===== src/rtl/dm_cache_controller.sv =====
// Write-back, write-allocate controller for a direct-mapped, one-word-per-line cache.
// Keeps per-line valid/dirty/tag state and sequences write-back and refill on the memory bus.
module dm_cache_controller #(
    parameter int ADDR_W   = 32,
    parameter int OFFSET_W = 2,
    parameter int IDX_W    = 5,
    parameter int DATA_W   = 32
) (
    input  logic              iCLK,
    input  logic              iRST,
    input  logic              cpu_req,
    input  logic              cpu_we,
    input  logic [ADDR_W-1:0] cpu_addr,
    input  logic [DATA_W-1:0] cpu_wdata,
    output logic [DATA_W-1:0] cpu_rdata,
    output logic              cpu_ready,
    output logic              mem_req,
    output logic              mem_we,
    output logic [ADDR_W-1:0] mem_addr,
    output logic [DATA_W-1:0] mem_wdata,
    input  logic [DATA_W-1:0] mem_rdata,
    input  logic              mem_ready,
    output logic              data_we,
    output logic [IDX_W-1:0]  data_idx,
    output logic [DATA_W-1:0] data_block_in,
    input  logic [DATA_W-1:0] data_block_out,
    output logic [15:0]       hit_cnt,
    output logic [15:0]       miss_cnt
);
    localparam int TAG_W    = ADDR_W - IDX_W - OFFSET_W;
    localparam int IDX_SIZE = 2 ** IDX_W;

    typedef enum logic [1:0] {IDLE, COMPARE, WRITEBACK, ALLOCATE} state_t;
    state_t state_reg, state_next;

    logic [TAG_W-1:0]    tag_reg;
    logic [IDX_W-1:0]    idx_reg;
    logic                we_reg;
    logic [DATA_W-1:0]   wdata_reg;
    logic                refilled_reg;
    logic                cpu_ready_reg;
    logic [DATA_W-1:0]   cpu_rdata_reg;
    logic [15:0]         hit_cnt_reg;
    logic [15:0]         miss_cnt_reg;
    logic [IDX_SIZE-1:0] valid_vec;
    logic [IDX_SIZE-1:0] dirty_vec;
    logic [TAG_W-1:0]    tag_mem [IDX_SIZE];

    logic             accept;
    logic             hit_evt;
    logic             miss_evt;
    logic             line_fill;
    logic             set_dirty;
    logic             hit;
    logic             line_dirty;
    logic [TAG_W-1:0] line_tag;
    logic             unused_offset;

    // Byte-offset bits never take part in lookup.
    assign unused_offset = ^cpu_addr[OFFSET_W-1:0];

    assign line_tag   = tag_mem[idx_reg];
    assign hit        = valid_vec[idx_reg] && (line_tag == tag_reg);
    assign line_dirty = valid_vec[idx_reg] && dirty_vec[idx_reg];

    assign cpu_ready = cpu_ready_reg;
    assign cpu_rdata = cpu_rdata_reg;
    assign hit_cnt   = hit_cnt_reg;
    assign miss_cnt  = miss_cnt_reg;

    always_ff @(posedge iCLK) begin
        if (iRST) begin
            state_reg <= IDLE;
        end else begin
            state_reg <= state_next;
        end
    end

    always_comb begin
        state_next    = state_reg;
        accept        = 1'b0;
        hit_evt       = 1'b0;
        miss_evt      = 1'b0;
        line_fill     = 1'b0;
        set_dirty     = 1'b0;
        data_we       = 1'b0;
        data_idx      = idx_reg;
        data_block_in = '0;
        mem_req       = 1'b0;
        mem_we        = 1'b0;
        mem_addr      = '0;
        mem_wdata     = '0;
        case (state_reg)
            IDLE: begin
                data_idx = cpu_addr[IDX_W+OFFSET_W-1:OFFSET_W];
                if (cpu_req) begin
                    accept     = 1'b1;
                    state_next = COMPARE;
                end
            end
            COMPARE: begin
                if (hit) begin
                    hit_evt    = 1'b1;
                    state_next = IDLE;
                    if (we_reg) begin
                        data_we       = 1'b1;
                        data_block_in = wdata_reg;
                        set_dirty     = 1'b1;
                    end
                end else begin
                    miss_evt   = 1'b1;
                    state_next = line_dirty ? WRITEBACK : ALLOCATE;
                end
            end
            WRITEBACK: begin
                mem_req   = 1'b1;
                mem_we    = 1'b1;
                mem_addr  = {line_tag, idx_reg, {OFFSET_W{1'b0}}};
                mem_wdata = data_block_out;
                if (mem_ready) begin
                    state_next = ALLOCATE;
                end
            end
            ALLOCATE: begin
                mem_req  = 1'b1;
                mem_addr = {tag_reg, idx_reg, {OFFSET_W{1'b0}}};
                if (mem_ready) begin
                    data_we       = 1'b1;
                    data_block_in = mem_rdata;
                    line_fill     = 1'b1;
                    state_next    = COMPARE;
                end
            end
            default: state_next = IDLE;
        endcase
    end

    always_ff @(posedge iCLK) begin
        if (iRST) begin
            tag_reg       <= '0;
            idx_reg       <= '0;
            we_reg        <= 1'b0;
            wdata_reg     <= '0;
            refilled_reg  <= 1'b0;
            cpu_ready_reg <= 1'b0;
            cpu_rdata_reg <= '0;
            hit_cnt_reg   <= '0;
            miss_cnt_reg  <= '0;
        end else begin
            cpu_ready_reg <= hit_evt;
            if (accept) begin
                tag_reg   <= cpu_addr[ADDR_W-1:IDX_W+OFFSET_W];
                idx_reg   <= cpu_addr[IDX_W+OFFSET_W-1:OFFSET_W];
                we_reg    <= cpu_we;
                wdata_reg <= cpu_wdata;
            end
            if (hit_evt && !we_reg) begin
                cpu_rdata_reg <= data_block_out;
            end
            // The retry after a refill is the same access, so it is not counted twice.
            if (line_fill) begin
                refilled_reg <= 1'b1;
            end else if (hit_evt) begin
                refilled_reg <= 1'b0;
            end
            if (hit_evt && !refilled_reg && hit_cnt_reg != 16'hFFFF) begin
                hit_cnt_reg <= hit_cnt_reg + 16'd1;
            end
            if (miss_evt && !refilled_reg && miss_cnt_reg != 16'hFFFF) begin
                miss_cnt_reg <= miss_cnt_reg + 16'd1;
            end
        end
    end

    always_ff @(posedge iCLK) begin
        if (line_fill) begin
            tag_mem[idx_reg] <= tag_reg;
        end
    end

    for (genvar gi = 0; gi < IDX_SIZE; gi++) begin : g_line
        logic valid_reg;
        logic dirty_reg;
        always_ff @(posedge iCLK) begin
            if (iRST) begin
                valid_reg <= 1'b0;
                dirty_reg <= 1'b0;
            end else if (idx_reg == IDX_W'(gi)) begin
                if (line_fill) begin
                    valid_reg <= 1'b1;
                    dirty_reg <= 1'b0;
                end else if (set_dirty) begin
                    dirty_reg <= 1'b1;
                end
            end
        end
        assign valid_vec[gi] = valid_reg;
        assign dirty_vec[gi] = dirty_reg;
    end
endmodule

===== config.mk =====
export PLATFORM = ihp-sg13g2
export DESIGN_NAME = dm_cache_controller
export DESIGN_NICKNAME = d
export VERILOG_FILES = /design/src/rtl/dm_cache_controller.sv
export SDC_FILE = /design/constraint.sdc
export NUM_CORES = 1
export LEC_CHECK = 0
export ABC_CLOCK_PERIOD_IN_PS = 4050
export BUFFER_PORTS_ARGS = -buffer_cell sg13g2_buf_4
export CAP_MARGIN = 20
export CORE_ASPECT_RATIO = 1.25
export CORE_UTILIZATION = 65
export CTS_BUF_LIST = sg13g2_buf_4 sg13g2_buf_8
export DETAILED_ROUTE_END_ITERATION = 10
export PLACE_DENSITY = 0.87
export SETUP_SLACK_MARGIN = 0.02
export SLEW_MARGIN = 15
export SYNTH_ARGS = -nofsm -noshare
export SYNTH_HDL_FRONTEND = slang
export SYNTH_SLANG_ARGS = --single-unit

===== constraint.sdc =====
create_clock -name iCLK -period 4.05 [get_ports iCLK]
set_clock_uncertainty 0.2 [all_clocks]
set_input_delay 0.2025 -clock iCLK [delete_from_list [all_inputs] [get_ports iCLK]]
set_output_delay 0.2025 -clock iCLK [all_outputs]
set_load 0.05 [all_outputs]

==> impl_metrics.yaml, run 1 <==
run_status:
  status: "finished with violations"
  violations: "fanout limit"
yosys:
  synth_top_area_share_pct: 55.1
  seq_area_frac_synth_pct: 55.1
  synth_top_area_cell: "dfrbpq_1"
  synth.area.top_cells: "dfrbpq_1 (55%), mux2_1 (19%), mux4_1 (8.0%)"
  synth_area_mm2: 0.0889
  yosysWarnings: 1
  synth-seq-cells: 1000
  postSynthAreaPerCell_um2: 23.3
  synthCells: 3821
  ys_types: 40
floorplanning:
  io_pins: 302
  die_height_um: 448
  rows: 109
  coreArea_mm2: 0.136
  dieWidth_um: 366
  start_util_pct: 65.3
  n_tap_cell: 0
  dieArea_mm2: 0.164
clock_tree:
  cts_tree: "done"
  clk_root_buffer_cell: "buf_8"
  clock_path_buffers: 4
  cts_inserted_buffers: 174
  cts_sinks: 1000
  clkTransAtPathRegs_ns: 0.04
  cts_htree_levels: 5
  clock_latency_ns: 0.46
drt:
  post_drt_via_cell_ratio: 6.46
  wire_per_inst_um: 37.0
  drc: 0
  vias: 35791
  drt-total-wl_um: 205000
  ant_nets: 0
  drt_iter0_markers: 2951
  drt-pass1-iter-count: 5
sta:
  fmax_mhz: 254
  finalSetupViolations: 0
  fin_crit_sh_pct: 97.1
  worst_slew_pin_slew_ns: 1.06
  fin_crit_ns: 3.93
  hold_slack_ns: 0.0901
  drv_slew: 0
  drv_fanout: 1
  finalHoldViolations: 0
  relSlewSlack_pct: 57.7
power:
  p_leak_nw: 2660
  power_density_mw_per_mm2: 200
  finalPower_w: 0.0213
  ir_worst_vdd_mv: 3.62
hold_path:
  min_path_type: "flop to flop"
  holdPathEnd: "tag_mem[19][19]"
  whs_path_depth: 2
  min-delay-start: "tag_mem[19][19]"
final_layout:
  final_common_cell: "tiehi"
  largest_reg_flops: 800
  largest-register: "tag_mem"
  nNetsFinal: 5672
  fin_area_mm2: 0.107
  diodes: 0
  layout_common_cells: "tiehi (1000), dfrbpq_1 (995), mux2_1 (917)"
  drive_above_1_share_pct: 11.0
  instances_no_fill: 5540
  syn2layout_area_growth_pct: 20.0
setup_path:
  reg2regPathDepth: 17
  worst-path-max-fanout: 8
  critPathLaunchType: "flop"
  reg2reg_setup_slack_ns: 0.12
  path_depth: 17
  arrival_ns: 4.07
  crit_path_frequent_cell: "buf_1"
  critPathRequiredTime_ns: 4.18
  path_cells: "buf_4, buf_2, mux2_1, mux4_1, mux4_1, xor2_1, nor3_2, nand3b_1, or4_1, or4_1, buf_1, buf_1, buf_1, buf_1, o21ai_1, a21oi_1, dlygate4sd3_1"
  cp_top_family: "buffers and inverters"
  cp_num_buf_inv: 7
  slowest_stage: "dlygate4sd3_1"
  cpPeakStageDelay_ns: 0.40
  criticalPathCategory: "flop to flop"
  r2r_end: "cpu_rdata[4]"
  crit_path_end_kind: "flop"
placement:
  place_inst: 5220
  placed_area_mm2: 0.100
  place_congestion: 0.628
  hpwl_um: 149000
  io_buffers: 297
global_route:
  grt_pass1_wl_um: 297000
  grtUsageTotal_pct: 15.9
  grt_overflow: 0
  grt_pass1_vias: 36213
  antenna_found_initial: 0
  grt_max_degree: 17
run:
  max_cap_viol_count: 0
## routing by layer
layer	GRT usage [%]	vias to the layer above	routed length [um]
Metal5	0.0546	-	251
Metal4	1.35	24	14000
Metal3	24.8	1701	88400
Metal2	38.7	17070	102000
Metal1	-	16996	-
## synth_stat cells (all sizes together)
master	n
nor2	196
nor2b	51
a221oi	13
and3	6
tiehi	1
a21o	33
nand3	34
and4	9
nor3	38
nand2b	51
and2	107
inv	36
tielo	1
o21ai	140
mux2	917
a21oi	154
xnor2	14
or3	1
or2	11
or4	7
nand4	59
mux4	187
nand3b	17
nand2	237
xor2	14
a22oi	27
dfrbpq	1000
nor4	29
buf	431
## worst max-delay path by stage
stage                     startpoint                   end
final                           flop          cpu_rdata[4]
after CTS                       flop     data_block_in[22]
after global routing            flop      data_block_in[1]
after floorplan                 flop     data_block_in[22]
after detailed placement        flop     data_block_in[22]
after global placement          flop  g_line[24].dirty_reg
## worst register-to-register path: cells and delay by family (launching register included)
family,cells,stage delay [ns]
buffers and inverters,7,1.31
and+or+nand+nor,4,0.81
muxes,3,0.80
AOI/OAI and AO/OA,2,0.27
xor gates and xnor gates,1,0.22
DFF,1,0.20
## power breakdown
part	internal (W)	switching, W
Combinational	0.000869	0.00106
Sequential	0.0135	0.0000755
Clock	0.00323	0.00256
## area by class of cell
| type | count | area, um^2 |
|---|---|---|
| Timing Repair Buffer | 973 | 10800 |
| Tie cell | 1002 | 7270 |
| Clock buffer | 177 | 4170 |
| Sequential cell | 1000 | 49000 |
| Multi-Input combinational cell | 2352 | 35200 |
| Inverter | 36 | 203 |
| Fill cell | 4702 | 29400 |
## per-stage QoR
stage | setup TNS [ns] | utilization (%) | setup WS (ns)
after CTS | 0 | 78.2 | 0.0201
after floorplan | 0 | - | 1.33
after detailed placement | -12.11 | 73.6 | -0.318
after global routing | -0.00798 | 78.4 | -0.00710
final | 0 | 78.4 | 0.118
after global placement | 0 | 73.5 | 0.287
## kinds of logic (layout without fill, tap and decap cells)
kind of cell           after synthesis  in the layout  share of synthesized area [%]
AO/OA/AOI/OAI                      367            367                           4.01
XOR/XNOR                            28             28                          0.457
buffers and inverters              467           1186                           5.38
flip-flops                        1000           1000                           55.1
multiplexers                      1104           1104                           26.7
other                                2           1002                         0.0163
AND/OR/NAND/NOR                    853            853                           8.30
## timing repair
action	in CTS	in global routing
setup buffers	23	10
endpoints found under the hold margin	110	0
setup endpoints to repair	103	82
hold buffers	110	0
resized for setup	22	43
pin swaps	12	15
gates cloned	0	0
(Power assumes the default switching activity.)
==> run 2, diff against run 1 <==
Settings changed: CORE_UTILIZATION 65 to 35, PLACE_DENSITY 0.87 to 0.51.
==> run 2 against run 1 <==
Register-to-register slack improved by 0.55 ns. Largest power group unchanged. Highest routed layer unchanged. Via count decreased by 7.4%. Cell count increased by 1.3%. Sequential power about the same. First-iteration DRC count decreased by 46%. Sequential share of layout area decreased by 0.45 points. Total power increased by 0.71%. Wire length increased by 8.8%. The run still ends with fanout limit unresolved. Critical endpoint is now data_block_in[19].
==> impl_metrics.yaml, run 2 (synthesis results as in run 1) <==
final_layout:
  syn2layout_area_growth_pct: 21.2
  nNetsFinal: 5734
  post-route-util_pct: 42.8
  largest-register: "tag_mem"
  largest_reg_flops: 800
  final_common_cell: "tiehi"
  fillers: 14689
  drive_above_1_share_pct: 11.9
  fin_area_mm2: 0.108
  layout_common_cells: "tiehi (1000), dfrbpq_1 (996), mux2_1 (915)"
global_route:
  grt_max_degree: 17
  antenna_found_initial: 4
  grt_pass1_wl_um: 313000
  grt_overflow: 0
  grtUsageTotal_pct: 9.76
  grt_pass1_vias: 35485
power:
  p_comb_share_pct: 9.1
  power.internal_w: 0.0177
  pwr-share-seq_pct: 63.4
  power_density_mw_per_mm2: 200
  sw_frac_of_total_pct: 17.7
  finalPower_w: 0.0215
  power.share.clock_pct: 27.5
  p_sw_w: 0.00380
  p_leak_nw: 9640
  ir_worst_vdd_mv: 4.19
setup_path:
  criticalPathCategory: "flop to output pin"
  cpPeakStageDelay_ns: 0.30
  worst-path-max-fanout: 8
  cp_num_buf_inv: 6
  r2r_end: "hit_cnt[13]"
  cp_top_family: "simple AND/OR/NAND/NOR gates"
  slowest_stage: "or4_1"
  critPathLaunchType: "flop"
  critPathRequiredTime_ns: 3.65
  reg2reg_setup_slack_ns: 0.67
  path_cells: "buf_8, buf_2, buf_1, or2_1, nor2_1, nor2_1, mux4_1, a22oi_1, mux2_1, nand3b_1, or4_1, nor3_2, buf_8, buf_2, a21o_1, buf_4"
  reg2regPathDepth: 14
  arrival_ns: 3.37
  path_depth: 16
  crit_path_end_kind: "output pin"
floorplanning:
  dieArea_mm2: 0.291
  rows: 148
  n_tap_cell: 0
  start_util_pct: 35.3
  die_height_um: 598
  io_pins: 302
  coreArea_mm2: 0.252
  dieWidth_um: 486
sta:
  worst_slew_pin_slew_ns: 1.21
  setup_tns_ns: 0
  fin_crit_ns: 3.77
  fmax_mhz: 265
  drv_slew: 0
  fin_crit_sh_pct: 93.2
  finalHoldViolations: 0
  drv_fanout: 2
  rsz0062_at_grt: "false"
  relSlewSlack_pct: 51.7
  finalSetupViolations: 0
drt:
  post_drt_via_cell_ratio: 5.90
  vias: 33136
  drc: 0
  drt-pass1-iter-count: 5
  drt_iter0_markers: 1586
  drt-total-wl_um: 223000
  wire_per_inst_um: 39.7
  ant_nets: 0
placement:
  hpwl_um: 170000
  io_buffers: 297
  place_congestion: 0.613
  placed_area_mm2: 0.101
run:
  max_cap_viol_count: 0
clock_tree:
  clock_path_buffers: 4
  cts_sinks: 1000
  cts_tree: "done"
  clock_latency_ns: 0.47
  clkTransAtPathRegs_ns: 0.04
  cts_inserted_buffers: 175
  clk_root_buffer_cell: "buf_8"
  cts_htree_levels: 5
run_status:
  violations: "fanout limit"
  status: "finished with violations"
hold_path:
  min-delay-start: "tag_mem[17][19]"
  holdPathEnd: "tag_mem[17][19]"
  whs_path_depth: 2
  min_path_type: "flop to flop"
-- run 2: worst max path at each step --
| stage | start | endpoint | slack, ns |
|---|---|---|---|
| 6_report | flop | data_block_in[19] | 0.28 |
| 5_1_grt | flop | data_block_in[19] | 0.009 |
| 4_1_cts | flop | data_block_in[19] | 0.02 |
| 3_5_place_dp | flop | miss_cnt[1] | 0.34 |
| 3_3_place_gp | flop | miss_cnt[1] | 0.37 |
| 2_1_floorplan | flop | data_block_in[22] | 1.33 |
-- run 2: final cells by class --
type | instances | area [um^2] | share of cell area (%)
Clock inverter | 3 | 29.0 | 0.0270
Timing Repair Buffer | 1034 | 11800 | 11.0
Inverter | 36 | 205 | 0.190
Sequential cell | 1000 | 49000 | 45.5
Antenna cell | 8 | 43.5 | 0.0404
Multi-Input combinational cell | 2352 | 35200 | 32.7
Tie cell | 1002 | 7270 | 6.75
Clock buffer | 177 | 4170 | 3.88
-- run 2: power groups by stage --
stage               logic [W]  clock network, W  registers (W)
floorplan             0.00129                 0         0.0137
global placement      0.00178                 0         0.0138
detailed placement    0.00178                 0         0.0138
CTS                   0.00189           0.00597         0.0136
global route          0.00210           0.00636         0.0136
finish                0.00195           0.00592         0.0136
-- run 2: tightest hold or removal path: stages, from the launching register on --
cell and delay [ns]:
dfrbpq_1 0.18, nand2_1 0.04, o21ai_1 0.04
-- run 2: timing repair --
action	in CTS	in global routing
hold buffers	137	6
endpoints found under the setup margin	33	33
pin swaps	2	19
setup buffers	3	20
endpoints found under the hold margin	121	6
gates resized for setup	9	56
-- run 2: stage by stage --
| step | std cells | hold slack, ns | setup slack [ns] |
|---|---|---|---|
| floorplan | 4821 | 0.0604 | 1.33 |
| global placement | 5258 | 0.0705 | 0.371 |
| detailed placement | 5259 | 0.0749 | 0.341 |
| CTS | 5579 | 0.000463 | 0.0221 |
| global route | 5604 | 0.000600 | 0.00944 |
| finish | 5612 | 0.0855 | 0.275 |
-- run 2: per-layer routing --
| metal | track usage [%] | wire [um] | part of all wire [%] | up-vias |
|---|---|---|---|---|
| Metal4 | 0.00423 | 3180 | 1.4 | 2 |
| Metal1 | - | - | - | 17115 |
| Metal2 | 22.5 | 114000 | 51 | 15592 |
| Metal3 | 16.9 | 106000 | 48 | 427 |
| Metal5 | 0 | 2 | 0.00090 | - |
==> run 3, diff against run 2 <==
--- a/config.mk
+++ b/config.mk
@@ -10,3 +10,2 @@
 export CAP_MARGIN = 20
-export CORE_ASPECT_RATIO = 1.25
 export CORE_UTILIZATION = 35
==> constraint.sdc (replaced) <==
create_clock -name iCLK -period 4.05 [get_ports iCLK]
set_clock_uncertainty 0.2 [all_clocks]
set_input_delay 0.6075 -clock iCLK [delete_from_list [all_inputs] [get_ports iCLK]]
set_output_delay 0.6075 -clock iCLK [all_outputs]
set_load 0.05 [all_outputs]
==> run 3 against run 2 <==
The run ends with fanout limit, setup timing unresolved. Setup slack lost 0.37 ns. Combinational power is 5% higher. Flip-flop and latch count unchanged. Highest routed layer unchanged. Utilization grew 0.32 points. Non-clock buffer count decreased by 5. First-iteration DRC count fell by 9.9%. Critical path type is now flop to flop. Clock power barely moved. Maximum frequency is 8.8% lower. Sequential share of layout area is 0.23 points lower. Via count down 0.76%. Sequential power about the same.
==> impl_metrics.yaml, run 3 (synthesis results as in run 1) <==
floorplanning:
  die_height_um: 539
  coreArea_mm2: 0.251
  dieWidth_um: 539
  io_pins: 302
  rows: 132
  start_util_pct: 35.4
  n_tap_cell: 0
  dieArea_mm2: 0.291
final_layout:
  syn2layout_area_growth_pct: 21.8
  largest-register: "tag_mem"
  instances_no_fill: 5603
  nNetsFinal: 5730
  layout_common_cells: "tiehi (1000), dfrbpq_1 (996), mux2_1 (915)"
  drive_above_1_share_pct: 13.1
  diodes: 0
  final_common_cell: "tiehi"
  post-route-util_pct: 43.1
  largest_reg_flops: 800
placement:
  pre_cts_slack_ns: -0.128
  place_congestion: 0.605
  hpwl_um: 166000
  place_inst: 5263
  io_buffers: 297
drt:
  dr_wl_metal3_um: 111000
  ant_nets: 0
  vias: 32884
  drc: 0
  drt-pass1-iter-count: 5
  wl_metal4_um: 3380
  wire_per_inst_um: 39.5
  post_drt_via_cell_ratio: 5.87
  drt-total-wl_um: 221000
  drt_iter0_markers: 1429
  wl_metal2_um: 107000
sta:
  relSlewSlack_pct: 56.3
  finalSetupViolations: 42
  fin_crit_sh_pct: 102
  finalHoldViolations: 0
  fin_crit_ns: 4.14
  drv_fanout: 1
  worst_slew_pin_slew_ns: 1.10
  setup_ws_ns: -0.0905
  rsz0062_at_grt: "true"
  fmax_mhz: 242
  drv_slew: 0
global_route:
  grt_max_degree: 17
  grtUsageTotal_pct: 9.65
  grt_overflow: 0
  grt_pass1_vias: 35463
  grt_pass1_wl_um: 309000
  antenna_found_initial: 1
setup_path:
  reg2regPathDepth: 35
  crit_path_frequent_cell: "buf_1"
  worst-path-max-fanout: 8
  slowest_stage: "or4_2"
  crit_path_end_kind: "flop"
  cpPeakStageDelay_ns: 0.26
  r2r_end: "hit_cnt[11]"
  reg2reg_setup_slack_ns: -0.09
  critPathRequiredTime_ns: 4.21
  criticalPathCategory: "flop to flop"
  critPathLaunchType: "flop"
  arrival_ns: 4.30
clock_tree:
  clock_path_buffers: 4
  cts_sinks: 1000
  cts_tree: "done"
  clock_latency_ns: 0.49
  cts_htree_levels: 5
  cts_inserted_buffers: 176
  clkTransAtPathRegs_ns: 0.04
  clk_root_buffer_cell: "buf_8"
run_status:
  violations: "fanout limit, setup timing"
  status: "finished with violations"
hold_path:
  min_path_type: "flop to flop"
  holdPathEnd: "tag_mem[0][9]"
  min-delay-start: "tag_mem[0][9]"
  whs_path_depth: 2
run:
  max_cap_viol_count: 0
power:
  power_density_mw_per_mm2: 200
  ir_worst_vdd_mv: 5.32
  p_leak_nw: 9590
  finalPower_w: 0.0216
[run 3: cell count changes in the layout (fill, tap and decap cells not counted), sizes merged]
cell	before	now
antennanp	8	0
buf	1068	1142
dlygate4sd3	143	64
inv	39	43
[run 3: worst max-delay path: cells and delay by family, from the launching register on]
kind                   cells  cell delay [ns]
buffers and inverters     25             1.96
AND/OR/NAND/NOR            6             0.93
multiplexers               3             0.55
flip-flops                 1             0.21
XOR/XNOR                   1             0.16
[run 3: report_power, final]
group / internal (W) / switching (W) / total, W
clock network: 0.00324 / 0.00271 / 0.00595
logic: 0.000950 / 0.00109 / 0.00204
registers: 0.0135 / 0.0000827 / 0.0136
total: 0.0177 / 0.00388 / 0.0216
[run 3: worst max path at each step]
stage / cells past startpoint / slack (ns) / from / end
floorplan: 15 / 0.93 / flop / data_block_in[22]
global placement: 17 / -0.16 / flop / data_block_in[17]
detailed placement: 17 / -0.13 / flop / data_block_in[14]
CTS: 17 / -0.1 / flop / data_block_in[24]
global route: 19 / -0.33 / flop / data_block_in[26]
finish: 35 / -0.09 / flop / hit_cnt[11]
[run 3: layer usage]
layer	vias to the layer above	share of wire (%)	global-route usage (%)
Metal5	-	0.19	0.0665
Metal4	9	1.5	0.236
Metal3	372	50	17.7
Metal2	15369	48	20.8
Metal1	17134	-	-
[run 3: final cells by class]
type | count | area, um^2
Timing Repair Buffer | 1029 | 12200
Multi-Input combinational cell | 2352 | 35300
Clock buffer | 177 | 4170
Clock inverter | 7 | 58.1
Inverter | 36 | 203
Fill cell | 14613 | 143000
Sequential cell | 1000 | 49000
Tie cell | 1002 | 7270
[run 3: through the flow]
step	TNS [ns]	hold WS, ns	instance area (um^2)
floorplan	0	0.0604	96200
global placement	-4.31	0.0724	101000
detailed placement	-3.00	0.0753	101000
CTS	-3.12	0.000198	107000
global route	-19.01	0.000432	108000
finish	-2.16	0.0828	108000
[run 3: repair_timing]
| item | in CTS | in global routing |
|---|---|---|
| pin swaps | 35 | 29 |
| hold buffers | 8 | 56 |
| hold endpoints to repair | 8 | 56 |
| setup buffers | 83 | 21 |
| endpoints found under the setup margin | 45 | 123 |
| resized for setup | 127 | 74 |
